## src/rtl/sync_fifo_pkg.sv

```systemverilog
// Shared constants, operation encoding and width helper for the sync_fifo family.
// Used by the UART receive buffer and indicator FIFOs.
package sync_fifo_pkg;

    localparam int DEFAULT_DATA_WIDTH   = 8;
    localparam int DEFAULT_DEPTH        = 16;
    localparam int DEFAULT_AF_THRESHOLD = 14;
    localparam int DEFAULT_AE_THRESHOLD = 2;

    typedef enum logic [1:0] {
        OP_IDLE  = 2'b00,
        OP_READ  = 2'b01,
        OP_WRITE = 2'b10,
        OP_BOTH  = 2'b11
    } fifoOp_e;

    function automatic int ptrWidth(input int depth);
        return (depth < 2) ? 1 : $clog2(depth);
    endfunction

    function automatic fifoOp_e decodeOp(input logic wrOk, input logic rdOk);
        fifoOp_e op;
        case ({wrOk, rdOk})
            2'b01:   op = OP_READ;
            2'b10:   op = OP_WRITE;
            2'b11:   op = OP_BOTH;
            default: op = OP_IDLE;
        endcase
        return op;
    endfunction

endpackage

```

## src/rtl/sync_fifo_if.sv

```systemverilog
// Handshake/status bundle for sync_fifo: the FIFO sits on the slave modport,
// its producer/consumer on the master modport.
interface sync_fifo_if
    import sync_fifo_pkg::*;
#(
    parameter int DATA_WIDTH = DEFAULT_DATA_WIDTH,
    parameter int DEPTH      = DEFAULT_DEPTH
);

    localparam int PTR_W = ptrWidth(DEPTH);

    logic                  flush;
    logic                  write;
    logic [DATA_WIDTH-1:0] data_in;
    logic                  read;
    logic                  clear_errors;
    logic [DATA_WIDTH-1:0] data_out;
    logic                  empty;
    logic                  full;
    logic                  almost_empty;
    logic                  almost_full;
    logic [PTR_W:0]        level;
    logic                  overflow;
    logic                  underflow;

    modport slave (
        input  flush,
        input  write,
        input  data_in,
        input  read,
        input  clear_errors,
        output data_out,
        output empty,
        output full,
        output almost_empty,
        output almost_full,
        output level,
        output overflow,
        output underflow
    );

    modport master (
        output flush,
        output write,
        output data_in,
        output read,
        output clear_errors,
        input  data_out,
        input  empty,
        input  full,
        input  almost_empty,
        input  almost_full,
        input  level,
        input  overflow,
        input  underflow
    );

endinterface

```

## src/rtl/sync_fifo_mem.sv

```systemverilog
// Storage array for sync_fifo: one synchronous write port and one asynchronous
// read port, so the head entry is visible without a read-data register.
module sync_fifo_mem #(
    parameter int DATA_WIDTH = 8,
    parameter int DEPTH      = 16,
    parameter int ADDR_W     = 4
) (
    input  logic                  clock,
    input  logic                  we_i,
    input  logic [ADDR_W-1:0]     waddr_i,
    input  logic [DATA_WIDTH-1:0] wdata_i,
    input  logic [ADDR_W-1:0]     raddr_i,
    output logic [DATA_WIDTH-1:0] rdata_o
);

    logic [DATA_WIDTH-1:0] mem_q [DEPTH];

    // Contents are deliberately not reset or cleared on flush.
    always_ff @(posedge clock) begin
        if (we_i) begin
            mem_q[waddr_i] <= wdata_i;
        end
    end

    assign rdata_o = mem_q[raddr_i];

endmodule

```

## src/rtl/sync_fifo.sv

```systemverilog
// Parametrised single-clock show-ahead FIFO with guarded read/write, fill level,
// almost flags and flush. Define SYNC_FIFO_ERR_EN for sticky overflow/underflow.
module sync_fifo
    import sync_fifo_pkg::*;
#(
    parameter int DATA_WIDTH   = DEFAULT_DATA_WIDTH,
    parameter int DEPTH        = DEFAULT_DEPTH,
    parameter int AF_THRESHOLD = DEFAULT_AF_THRESHOLD,
    parameter int AE_THRESHOLD = DEFAULT_AE_THRESHOLD
) (
    input logic        clock,
    input logic        reset,
    sync_fifo_if.slave bus
);

    localparam int             PTR_W  = ptrWidth(DEPTH);
    localparam logic [PTR_W:0] AF_LVL = (PTR_W+1)'(AF_THRESHOLD);
    localparam logic [PTR_W:0] AE_LVL = (PTR_W+1)'(AE_THRESHOLD);

    logic [PTR_W:0] wrPtr_q, wrPtr_d;
    logic [PTR_W:0] rdPtr_q, rdPtr_d;
    logic [PTR_W:0] level_q, level_d;
    logic           emptyS;
    logic           fullS;
    logic           rdOk;
    logic           wrOk;
    logic           memWe;
    fifoOp_e        op;

    // Same index with differing wrap bits means the writer is a full lap ahead.
    assign emptyS = (wrPtr_q == rdPtr_q);
    assign fullS  = (wrPtr_q[PTR_W-1:0] == rdPtr_q[PTR_W-1:0]) &&
                    (wrPtr_q[PTR_W] != rdPtr_q[PTR_W]);

    assign rdOk  = bus.read & ~emptyS;
    assign wrOk  = bus.write & (~fullS | rdOk);
    assign op    = decodeOp(wrOk, rdOk);
    assign memWe = wrOk & ~bus.flush;

    always_comb begin
        wrPtr_d = wrPtr_q;
        rdPtr_d = rdPtr_q;
        level_d = level_q;
        if (bus.flush) begin
            wrPtr_d = '0;
            rdPtr_d = '0;
            level_d = '0;
        end else begin
            case (op)
                OP_WRITE: begin
                    wrPtr_d = wrPtr_q + 1'b1;
                    level_d = level_q + 1'b1;
                end
                OP_READ: begin
                    rdPtr_d = rdPtr_q + 1'b1;
                    level_d = level_q - 1'b1;
                end
                OP_BOTH: begin
                    wrPtr_d = wrPtr_q + 1'b1;
                    rdPtr_d = rdPtr_q + 1'b1;
                end
                default: begin
                end
            endcase
        end
    end

    always_ff @(posedge clock) begin
        if (reset) begin
            wrPtr_q <= '0;
            rdPtr_q <= '0;
            level_q <= '0;
        end else begin
            wrPtr_q <= wrPtr_d;
            rdPtr_q <= rdPtr_d;
            level_q <= level_d;
        end
    end

    sync_fifo_mem #(
        .DATA_WIDTH (DATA_WIDTH),
        .DEPTH      (DEPTH),
        .ADDR_W     (PTR_W)
    ) u_mem (
        .clock   (clock),
        .we_i    (memWe),
        .waddr_i (wrPtr_q[PTR_W-1:0]),
        .wdata_i (bus.data_in),
        .raddr_i (rdPtr_q[PTR_W-1:0]),
        .rdata_o (bus.data_out)
    );

    assign bus.empty        = emptyS;
    assign bus.full         = fullS;
    assign bus.level        = level_q;
    assign bus.almost_empty = (level_q <= AE_LVL);
    assign bus.almost_full  = (level_q >= AF_LVL);

`ifdef SYNC_FIFO_ERR_EN
    logic overflow_q, overflow_d;
    logic underflow_q, underflow_d;

    // A new error in the same cycle as clear_errors wins over the clear.
    always_comb begin
        overflow_d  = overflow_q;
        underflow_d = underflow_q;
        if (bus.clear_errors) begin
            overflow_d  = 1'b0;
            underflow_d = 1'b0;
        end
        if (bus.write & ~wrOk & ~bus.flush) begin
            overflow_d = 1'b1;
        end
        if (bus.read & emptyS & ~bus.flush) begin
            underflow_d = 1'b1;
        end
    end

    always_ff @(posedge clock) begin
        if (reset) begin
            overflow_q  <= 1'b0;
            underflow_q <= 1'b0;
        end else begin
            overflow_q  <= overflow_d;
            underflow_q <= underflow_d;
        end
    end

    assign bus.overflow  = overflow_q;
    assign bus.underflow = underflow_q;
`else
    logic unusedClearErrors;
    assign unusedClearErrors = bus.clear_errors;
    assign bus.overflow      = 1'b0;
    assign bus.underflow     = 1'b0;
`endif

endmodule

```

## src/flat_wrapper.sv

```systemverilog
// flat-port wrapper written by rule: the top's interface ports become plain ports
module sync_fifo_flat import sync_fifo_pkg::*;
#(
    parameter int DATA_WIDTH   = DEFAULT_DATA_WIDTH,
    parameter int DEPTH        = DEFAULT_DEPTH,
    parameter int AF_THRESHOLD = DEFAULT_AF_THRESHOLD,
    parameter int AE_THRESHOLD = DEFAULT_AE_THRESHOLD
)
  (clock, reset, bus_flush, bus_write, bus_data_in, bus_read, bus_clear_errors, bus_data_out, bus_empty, bus_full, bus_almost_empty, bus_almost_full, bus_level, bus_overflow, bus_underflow);
  sync_fifo_if #(.DATA_WIDTH(DATA_WIDTH), .DEPTH(DEPTH)) bus_i ();
  input logic clock;
  input logic reset;
  input wire logic [$bits(bus_i.flush)-1:0] bus_flush;
  input wire logic [$bits(bus_i.write)-1:0] bus_write;
  input wire logic [$bits(bus_i.data_in)-1:0] bus_data_in;
  input wire logic [$bits(bus_i.read)-1:0] bus_read;
  input wire logic [$bits(bus_i.clear_errors)-1:0] bus_clear_errors;
  output wire logic [$bits(bus_i.data_out)-1:0] bus_data_out;
  output wire logic [$bits(bus_i.empty)-1:0] bus_empty;
  output wire logic [$bits(bus_i.full)-1:0] bus_full;
  output wire logic [$bits(bus_i.almost_empty)-1:0] bus_almost_empty;
  output wire logic [$bits(bus_i.almost_full)-1:0] bus_almost_full;
  output wire logic [$bits(bus_i.level)-1:0] bus_level;
  output wire logic [$bits(bus_i.overflow)-1:0] bus_overflow;
  output wire logic [$bits(bus_i.underflow)-1:0] bus_underflow;
  assign bus_i.flush = bus_flush;
  assign bus_i.write = bus_write;
  assign bus_i.data_in = bus_data_in;
  assign bus_i.read = bus_read;
  assign bus_i.clear_errors = bus_clear_errors;
  assign bus_data_out = bus_i.data_out;
  assign bus_empty = bus_i.empty;
  assign bus_full = bus_i.full;
  assign bus_almost_empty = bus_i.almost_empty;
  assign bus_almost_full = bus_i.almost_full;
  assign bus_level = bus_i.level;
  assign bus_overflow = bus_i.overflow;
  assign bus_underflow = bus_i.underflow;
  sync_fifo #(.DATA_WIDTH(DATA_WIDTH), .DEPTH(DEPTH), .AF_THRESHOLD(AF_THRESHOLD), .AE_THRESHOLD(AE_THRESHOLD)) u_core (.clock(clock), .reset(reset), .bus(bus_i));
endmodule
```

## config.mk

```make
export PLATFORM = asap7
export DESIGN_NAME = sync_fifo_flat
export DESIGN_NICKNAME = d
export VERILOG_FILES = /design/src/rtl/sync_fifo_pkg.sv /design/src/rtl/sync_fifo_if.sv /design/src/rtl/sync_fifo_mem.sv /design/src/rtl/sync_fifo.sv /design/src/flat_wrapper.sv
export SDC_FILE = /design/constraint.sdc
export NUM_CORES = 1
export LEC_CHECK = 0
export BUFFER_PORTS_ARGS = -buffer_cell BUFx2_ASAP7_75t_R
export CORE_ASPECT_RATIO = 2
export CORE_MARGIN = 2
export CORE_UTILIZATION = 56
export CORNER = TC
export DETAILED_ROUTE_END_ITERATION = 10
export PLACE_DENSITY = 0.77
export SKIP_CTS_REPAIR_TIMING = 1
export SLEW_MARGIN = 15
export SYNTH_ARGS = -nofsm -noshare
export SYNTH_HDL_FRONTEND = slang
export SYNTH_SLANG_ARGS = --single-unit
```

## constraint.sdc

```tcl
# times in ps, capacitances in fF
create_clock -name clock -period 380 [get_ports clock]
set_input_delay 95 -clock clock [delete_from_list [all_inputs] [get_ports clock]]
set_output_delay 95 -clock clock [all_outputs]
set_load 3 [all_outputs]
```

==> results of run 1 <==
power by group:
part	internal [mW]	switching [mW]	total, mW
Sequential	0.499	0.0240	0.523
Combinational	0.0870	0.0665	0.154
Clock	0.278	0.168	0.446
layout make-up:
| type | instances | share of cell area, % |
|---|---|---|
| multi-input cells | 561 | 46.3 |
| flip-flops and latches | 147 | 35.1 |
| repair buffers | 88 | 7.70 |
| clock buffers | 31 | 4.35 |
| well taps | 146 | 3.48 |
| inverters | 79 | 2.91 |
| tie cells | 2 | 0.0715 |
| clock inverters | 1 | 0.0596 |
logic make-up (layout without fill, tap and decap cells):
group,Yosys count,after routing
AND/OR/NAND/NOR,283,283
buffers and inverters,157,199
XOR/XNOR,13,13
AO/OA/AOI/OAI,263,263
other,1,2
adder cells (fa/ha/maj),2,2
flip-flops,147,147
worst paths after layout:
| kind | slack (ps) | end | startpoint |
|---|---|---|---|
| min reg2reg | 65 | u_core.u_mem.mem_q[10][0]$_DFFE_PP_ | u_core.u_mem.mem_q[10][0]$_DFFE_PP_ |
| max reg2reg | 3 | u_core.bus.level[3]$_SDFFE_PP0P_ | u_core.wrPtr_q[1]$_SDFFE_PP0P_ |
| max | -68 | bus_data_out[6] | flop |
| min | 46 | u_core.bus.level[1]$_SDFFE_PP0P_ | reset |
worst min-delay path: stages:
cell and delay [ps]:
BUFx2 14, OR2x2 23, AOI211x1 12
flip-flops by register name, summed over array words and instances (netlist names), named ones only:
signal and count:
u_core.u_mem.mem_q 128, u_core.rdPtr_q 5, u_core.bus.level 5, u_core.wrPtr_q 5
synth_stat cells (all sizes together) (9+ instances only):
library cell and count:
NAND2 193, DFFHQN 147, OA21 141, INV 79, BUF 78, OA211 58, AO21 45, OR3 23
AND3 15, OAI21 12, OR2 12, OR5 9
layer usage:
metal	global-route usage [%]	up-vias	routed length (µm)
M1	-	2934	-
M2	14.2	3983	734
M3	17.2	276	1190
M4	2.27	31	117
M5	2.26	0	68
M6	0	0	0
M7	0	-	0
cells in the final DEF, fill, tap and decap left out, drive strengths merged, types with 3 or more instances in the layout:
cell    synthesis  layout
NAND2         193     193
DFFHQN        147     147
OA21          141     141
BUF            78     119
INV            79      80
OA211          58      58
AO21           45      45
OR3            23      23
AND3           15      15
OR2            12      12
OAI21          12      12
OR5             9       9
AND2            7       7
OR4             7       7
XNOR2           7       7
XOR2            6       6
AND4            5       5
AND5            5       5
NOR2            4       4
AO211           4       4
NAND3           3       3
==> metrics, run 1 <==
status=finished with violations; failing checks=negative setup slack; vias per cell=around 7; startpoint types=flop; CP dominant cell by count=AO21x1; CP max stage delay=around 61 ps; worst r2r path cells=11; Pleak=125 nW; worst-path fanout max=48; Pwr per Cell Area=about 9200 mW/mm²; Fin. Hold Viols=0; antenna diode count=0; drt first pass iters=4; CP Data Required Time=about 290 ps; register area=approximately 43 µm²; PnR worst setup slack=-68.1 ps; CTS tree=built; final worst-path cycle share=118%; critical path depth=7; Max IR drop VDD=5.07 mV; PortBufs=29; predominant post-synthesis flop cell=DFFHQNx1; Total GRT Usage=around 7.5%; CTS Buf Count=17; worst rel slew slack=between 50 and 60%; Yosys warning total=1; Finished Core Util=a little over three fifths; hold_ws=approximately 46 ps; CTS max path bufs=2; largest net degree at the start of global routing=just under 50; RSZ-0062 raised after global routing=yes; syn avg cell area=between 0.1 and 0.15 µm²; Max-cap violations=0; register area share after synthesis=a little under two fifths; post-synthesis simple-gate area fraction=23.1%; fin crit period=roughly 450 ps; XOR/XNOR Fraction of Synth Area=under 10%; Post-DP Area=113 µm²; CP bufs+invs=2; placeable core area=approximately 200 µm²; Post-Place Worst Slack=-1.00 ps; Fin Setup TNS=-547 ps; I/O pin count=33; largest family of logic cells by synthesized area=compound AO/OA/AOI/OAI gates; Layout area overhead=9.33%; final setup vio count=10; share of the synthesized area in the top cell type=roughly two fifths; vias in the first global route=roughly 6600; Final Skew=a little under 6 ps; fmax=~2.2 GHz; Initial Utilization=between 50% and 60%; first-iteration detailed-routing DRC count=155; total power=approximately 1.1 mW; highest-delay cell along the critical path=DFFHQNx1; Synth area leader=DFFHQNx1; overall routed net length=roughly 2.1 mm; root buf cell=BUFx4; compound-gate portion of the synthesized area=around 25%; worst hold-check path type=in2reg; Vias=a little over 7000; global-route wire length before repair=~3.2 mm; RD Place Congestion=a little under 0.6; largest cells by area after synthesis=DFFHQNx1 (38%), NAND2x1 (15%), OA21x2 (13%), OA211x2 (6.0%), BUFx6f (3.5%); Filler Cells Inserted=992; Clk Latency, worst-skew pair=86 ps; Cells after DPL=about 1000; Die Height=about 24 µm; die span in x=14.0 µm; Multi-input gate area=roughly 57 µm²; Finished Layout Cells=1055; Least-Margin Pin Slew=around 130 ps; CTS Sinks=roughly 150; Distinct cells, synth=36; H-tree level count=4; total gr overflow=0; hold depth=3; DRT antenna net count=0; CP arrival=around 350 ps; nets@finish=912; Worst setup EP type=output port; routed wire length per instance=approximately 2.0 µm; dpl hpwl=1.43 mm; Std-Cell Rows=between 70 and 80; Top delay family on crit path=compound AO/OA/AOI/OAI gates; FF+latch count, synth=~150; Residual DRC=0; Slew Limit Fails=0; final instance area=around 120 µm²; fraction of the mapped netlist area in adder cells=less than 1%; fraction of layout cells with a size suffix above 1=39.9%; FFs w/ async S/R, synth=0%; synthesized area=~110 µm²; full die area=about 340 µm²; CTS clock-pin slew for the worst setup and hold paths=15 ps; cells along the critical path=BUFx10 -> NAND2x1 -> OA211x2 -> AO21x1 -> AO21x1 -> AO21x1 -> BUFx3; cells after synthesis=about 870; WS Path Type=reg2out
No activity file was read; power rests on OpenSTA's default activity.
==> inputs of run 2 (changes only) <==
--- a/config.mk
+++ b/config.mk
@@ -5,12 +5,12 @@
 export SDC_FILE = /design/constraint.sdc
 export NUM_CORES = 1
 export LEC_CHECK = 0
-export BUFFER_PORTS_ARGS = -buffer_cell BUFx2_ASAP7_75t_R
 export CORE_ASPECT_RATIO = 2
 export CORE_MARGIN = 2
-export CORE_UTILIZATION = 56
+export CORE_UTILIZATION = 57
 export CORNER = TC
 export DETAILED_ROUTE_END_ITERATION = 10
+export DONT_BUFFER_PORTS = 1
 export PLACE_DENSITY = 0.77
 export SKIP_CTS_REPAIR_TIMING = 1
 export SLEW_MARGIN = 15
==> metrics, run 2 (synthesis results as in run 1) <==
PnR worst setup slack=-55.3 ps (+12.7 ps); largest net degree at the start of global routing=45 (-8.2%); Final Skew=5.92 ps (+0.0522 ps); overall routed net length=2.19 mm (+4.0%); antenna diode count=0 (unchanged); commonest cells after routing, fill and taps aside=NAND2x1 (193), DFFHQNx1 (146), OA21x2 (141); CP max stage delay=71 ps (+9 ps); Fin. Hold Viols=0 (unchanged); Slew Limit Fails=0 (unchanged); Die Height=23.8 µm (-0.73%); Top reg by flops=u_core.u_mem.mem_q; CTS max path bufs=2 (unchanged); global-route wire length before repair=3.26 mm (+0.83%); Std-Cell Rows=72 (-1.4%); drt first pass iters=4 (unchanged); CP Data Required Time=285 ps (about the same); I/O pin count=33 (unchanged); Layout area overhead=7.29%; Pwr per Cell Area=10200 mW/mm² (+11%); cells along the critical path=BUFx3 -> BUFx4f -> NAND2x1 -> OA211x2 -> OR3x1 -> AND3x1 -> AO21x2; CTS Sinks=147 (unchanged); worst hold-check path type=in2reg; failing checks=negative setup slack; worst r2r path cells=11 (unchanged); Top delay family on crit path=flip-flops; CTS tree=built; fraction of layout cells with a size suffix above 1=37.3% (-2.7 points); highest-delay cell along the critical path=DFFHQNx3; total power=1.22 mW (+8.8%); final setup vio count=8 (-2); H-tree level count=4 (unchanged); placeable core area=191 µm² (-2.4%); hold endpoint=u_core.u_mem.mem_q[5][4]$_DFFE_PP_; Pleak=121 nW (-3.1%); RSZ-0062 raised after global routing=yes; full die area=331 µm² (-1.4%); CTS clock-pin slew for the worst setup and hold paths=17 ps (about the same); Max-cap violations=0 (unchanged); vias in the first global route=6684 (+1.9%); RD Place Congestion=0.590 (+2.4%); Reg2Reg Setup Slack=0.1 ps (-3 ps); vias per cell=7.22 (+5.4%); dpl hpwl=1.44 mm (+0.28%); reg2reg start=u_core.rdPtr_q[0]$_SDFFE_PP0P_; DRT antenna net count=0 (unchanged); status=finished with violations; Fin Setup TNS=-426 ps (+121 ps); Max IR drop VDD=4.92 mV (-2.9%); Vias=7295 (+0.98%); Initial Utilization=58.5% (+1.4 points); worst-path fanout max=6 (-88%); Residual DRC=0 (unchanged); CP arrival=340 ps (-13 ps); die span in x=13.9 µm (-0.63%); Critical R2R Capture=u_core.bus.level[3]$_SDFFE_PP0P_; PortBufs=0 (-100%); most common cell after layout, fill and taps aside=NAND2x1; CP bufs+invs=2 (unchanged); total gr overflow=0 (unchanged); fmax=2.30 GHz (+2.9%); nets@finish=870 (-4.6%); hold depth=1 (-2); worst rel slew slack=50.9% (-8.7 points); fin crit period=435 ps (-12.7 ps); Finished Core Util=62.8% (+0.36 points); Worst Hold Launch=bus_data_in[4]; final worst-path cycle share=115% (-3.4 points); startpoint types=flop; hold_ws=16.2 ps (-29.6 ps); first-iteration detailed-routing DRC count=180 (+16%); routed wire length per instance=2.17 µm (+8.5%); WS Path Type=reg2out; Post-Place Worst Slack=-1.80 ps (-0.799 ps); root buf cell=BUFx4; critical path depth=7 (unchanged); max reg flops=128 (unchanged); Clk Latency, worst-skew pair=86 ps (about the same); Worst setup EP type=output port; CTS Buf Count=17 (unchanged); Least-Margin Pin Slew=157 ps (+27.8 ps); Total GRT Usage=7.61% (+0.12 points)
-- run 2: changes by cell type in the layout (fill, tap and decap cells not counted), moves of 4 or more --
| cell | previous run | this run |
|---|---|---|
| AO21x2 | 1 | 8 |
| BUFx2 | 27 | 0 |
| BUFx6f | 9 | 4 |
| BUFx24 | 1 | 6 |
| AO21x1 | 44 | 37 |
| INVx5 | 0 | 5 |
| BUFx3 | 47 | 32 |
| BUFx10 | 21 | 17 |
-- run 2: power breakdown --
part	switching, mW	internal (mW)
logic	0.0553	0.0787
registers	0.0243	0.498
clock network	0.197	0.368
-- run 2: area by class of cell --
type                       count  area (µm²)
clock inverter                 7       0.714
fill                         917        71.1
tap                          144        4.20
sequential                   147        42.9
multi-input combinational    563        56.9
timing repair buffer          44        5.25
clock buffer                  25        6.31
tie                            2      0.0875
inverter                      79        3.65
-- run 2: routing by layer --
layer | GRT usage (%) | routed length, µm | vias to the layer above
M7 | 0 | 0 | -
M6 | 0 | 0 | 0
M5 | 1.95 | 46 | 0
M4 | 2.87 | 196 | 31
M3 | 17.8 | 1230 | 390
M2 | 13.9 | 715 | 4015
M1 | - | - | 2859
-- run 2: stage by stage --
step                instances  instance area (µm²)
floorplan                 867                  112
global placement          965                  110
detailed placement        965                  110
CTS                       997                  117
global route             1011                  120
finish                   1011                  120
-- run 2: worst max path at each step --
stage	slack (ps)	to
2_1_floorplan	-18	u_core.bus.level[3]$_SDFFE_PP0P_
3_3_place_gp	2	u_core.bus.level[3]$_SDFFE_PP0P_
3_5_place_dp	-2	u_core.bus.level[3]$_SDFFE_PP0P_
4_1_cts	-84	bus_data_out[3]
5_1_grt	-66	bus_data_out[0]
6_report	-55	bus_data_out[7]
==> inputs of run 3 (changes only) <==
--- a/config.mk
+++ b/config.mk
@@ -5,10 +5,12 @@
 export SDC_FILE = /design/constraint.sdc
 export NUM_CORES = 1
 export LEC_CHECK = 0
+export ABC_AREA = 1
 export CORE_ASPECT_RATIO = 2
 export CORE_MARGIN = 2
 export CORE_UTILIZATION = 57
 export CORNER = TC
+export CTS_BUF_LIST = BUFx8_ASAP7_75t_R BUFx16f_ASAP7_75t_R
 export DETAILED_ROUTE_END_ITERATION = 10
 export DONT_BUFFER_PORTS = 1
 export PLACE_DENSITY = 0.77
@@ -17,3 +19,4 @@
 export SYNTH_ARGS = -nofsm -noshare
 export SYNTH_HDL_FRONTEND = slang
 export SYNTH_SLANG_ARGS = --single-unit
+export TNS_END_PERCENT = 20
==> metrics, run 3 <==
Max IR drop VDD=7.24 mV (+47%); max reg flops=128 (unchanged); Pleak=116 nW (-3.6%); Reg2Reg Setup Slack=18 ps (+18 ps); most common cell after layout, fill and taps aside=AO21x1; Reg power frac=42.7% (about the same); Multi-input gate area=62.4 µm² (+9.7%); antenna diode count=0 (unchanged); post-synthesis simple-gate area fraction=27.9% (+4.8 points); register area share after synthesis=37.1% (-1.2 points); Sw Ratio=24.1% (+1.4 points); largest cells by area after synthesis=DFFHQNx1 (37%), AO21x1 (17%), NAND2x1 (11%), OR4x1 (11%), AOI21x1 (5.2%); largest net degree at the start of global routing=65 (+44%); Residual DRC=0 (unchanged); Total GRT Usage=9.40% (+1.8 points); FFs w/ async S/R, synth=0% (unchanged); worst rel slew slack=52.7% (+1.8 points); fraction of the mapped netlist area in adder cells=0.353% (-0.012 points); PortBufs=0 (unchanged); fraction of layout cells with a size suffix above 1=10.8% (-26 points); root buf cell=BUFx8; Fin. Hold Viols=0 (unchanged); H-tree level count=4 (unchanged); commonest cells after routing, fill and taps aside=AO21x1 (219), DFFHQNx1 (146), NAND2x1 (140); first-iteration detailed-routing DRC count=206 (+14%); CTS Buf Count=17 (unchanged); drt first pass iters=4 (unchanged); CTS tree=built; RD Place Congestion=0.571 (-3.3%); largest family of logic cells by synthesized area=simple AND/OR/NAND/NOR gates; M4 routed WL=271 µm (+38%); Filler Cells Inserted=1048 (+14%); WL M2=858 µm (+20%); CTS max path bufs=2 (unchanged); worst-path fanout max=30 (+24); fmax=2.34 GHz (+1.7%); Synth area leader=DFFHQNx1; Std-Cell Rows=73 (+1.4%); fin crit period=428 ps (-7.17 ps); Worst setup EP type=output port; CP Data Required Time=285 ps (about the same); vias in the first global route=7619 (+14%); most common library cells after synthesis=AO21x1 (219), DFFHQNx1 (147), NAND2x1 (140); CTS clock-pin slew for the worst setup and hold paths=12 ps (-4 ps); placeable core area=197 µm² (+3.1%); DRT antenna net count=0 (unchanged); status=finished with violations; cell with the most instances after synthesis=AO21x1; clock share of power=47.6% (+1.3 points); nets@finish=904 (+3.9%); routed wire length per instance=2.53 µm (+16%); Final Skew=6.03 ps (+0.114 ps); Least-Margin Pin Slew=152 ps (-5.68 ps); cells after synthesis=929 (+7.3%); CP dominant cell by count=AO21x1; share of the synthesized area in the top cell type=37.1% (-1.2 points); Fin Setup TNS=-339 ps (+87.0 ps); Distinct cells, synth=31 (-14%); WS Path Type=reg2out; compound-gate portion of the synthesized area=24.1% (-0.87 points); synthesized area=116 µm² (+3.3%); Layout area overhead=5.64%; I/O pin count=33 (unchanged); dpl hpwl=1.63 mm (+13%); final setup vio count=8 (unchanged); overall routed net length=2.64 mm (+20%); total power=1.18 mW (-3.1%); CP arrival=333 ps (-7 ps); predominant post-synthesis flop cell=DFFHQNx1; total net switching power=0.285 mW (+2.9%); FF+latch count, synth=147 (unchanged); Int Power=0.899 mW (-4.8%); worst hold-check path type=in2reg; final worst-path cycle share=113% (-1.9 points); cells along the critical path=INVx3 -> BUFx10 -> AO21x1 -> AO21x1 -> AND3x1 -> NOR2x1 -> AO32x1; RSZ-0062 raised after global routing=yes; Max-cap violations=0 (unchanged); Clk Latency, worst-skew pair=78 ps (-8 ps); XOR/XNOR Fraction of Synth Area=1.58% (-0.34 points); failing checks=negative setup slack; M3 Wirelength=1.47 mm (+19%); highest-delay cell along the critical path=DFFHQNx2; CP max stage delay=70 ps (about the same); global-route wire length before repair=4.07 mm (+25%); CTS Sinks=147 (unchanged); Top reg by flops=u_core.u_mem.mem_q; total gr overflow=0 (unchanged); Die Height=24.1 µm (+1.4%); PnR worst setup slack=-48.1 ps (+7.17 ps); die span in x=14.1 µm (+1.2%); Comb pwr share=9.6% (-1.4 points); startpoint types=flop; Finished Core Util=62.0% (-0.80 points); Vias=8391 (+15%); Initial Utilization=58.7% (+0.16 points); Slew Limit Fails=0 (unchanged); Yosys warning total=1 (unchanged); syn avg cell area=0.124 µm² (-3.7%); Pwr per Cell Area=9700 mW/mm² (-4.8%); full die area=340 µm² (+2.6%); vias per cell=8.02 (+11%); register area=42.9 µm² (about the same)
## run 3: cell count changes after synthesis, sizes merged, moves of 7 or more
cell   delta
BUF      +16
OR4     +113
OA21    -132
NAND2    -52
AOI21    +52
AO21    +174
OR3       +9
INV      -41
NOR2     +22
AO32      +8
OR2      -12
OR5       -9
OA211    -58
OAI21     -7
## run 3: cell families (layout without fill, tap and decap cells)
kind of cell    Yosys count  count (layout)
xor+xnor                 11              11
fa+ha+maj                 2               2
other cells               1               2
buf+inv                 132             102
flops                   147             147
compound gates          294             294
simple gates            342             342
## run 3: power groups by stage
stage / clock network (mW) / registers, mW / logic [mW]
after global placement: 0 / 0.517 / 0.112
final: 0.564 / 0.506 / 0.114
after CTS: 0.565 / 0.506 / 0.113
after floorplan: 0 / 0.516 / 0.108
after detailed placement: 0 / 0.518 / 0.112
after global routing: 0.580 / 0.506 / 0.118
## run 3: final timing paths
path,startpoint,end,depth (start not counted)
worst max-delay path,flop,bus_data_out[4],7
worst min-delay path,bus_flush,u_core.u_mem.mem_q[3][2]$_DFFE_PP_,2
worst max register to register,u_core.wrPtr_q[0]$_SDFFE_PP0P_,u_core.bus.level[4]$_SDFFE_PP0P_,14
worst min register to register,u_core.u_mem.mem_q[3][3]$_DFFE_PP_,u_core.u_mem.mem_q[3][3]$_DFFE_PP_,2
## run 3: cell type report
| type | count | share of cell area (%) |
|---|---|---|
| clock buffer | 21 | 5.16 |
| clock inverter | 10 | 0.526 |
| inverter | 38 | 1.45 |
| multi-input combinational | 649 | 51.1 |
| sequential | 147 | 35.1 |
| tap | 146 | 3.49 |
| tie | 2 | 0.0717 |
| timing repair buffer | 33 | 3.08 |
## run 3: worst max-delay path, delay by kind of cell, from the launching register on
| family | cells | cell delay (ps) |
|---|---|---|
| AND/OR/NAND/NOR | 2 | 43 |
| flip-flops | 1 | 70 |
| AO/OA/AOI/OAI | 3 | 86 |
| buffers and inverters | 2 | 50 |
## run 3: stage by stage
stage / setup slack, ps / hold WS, ps / instances / instance area (µm²)
after global routing: -59.8 / 25.1 / 1046 / 122
after floorplan: 15.9 / 61.8 / 930 / 116
after CTS: -51.3 / 24.9 / 1046 / 122
final: -48.1 / 29.7 / 1046 / 122
after global placement: 23.2 / 63.2 / 1015 / 115
after detailed placement: 18.0 / 63.4 / 1015 / 115
## run 3: layer usage
metal	global-route usage, %	vias up	share of wire (%)
M7	0	-	0
M6	0	0	0
M5	2.34	0	1.7
M4	2.90	39	10
M3	20.9	551	55
M2	19.1	4633	32
M1	-	3168	-
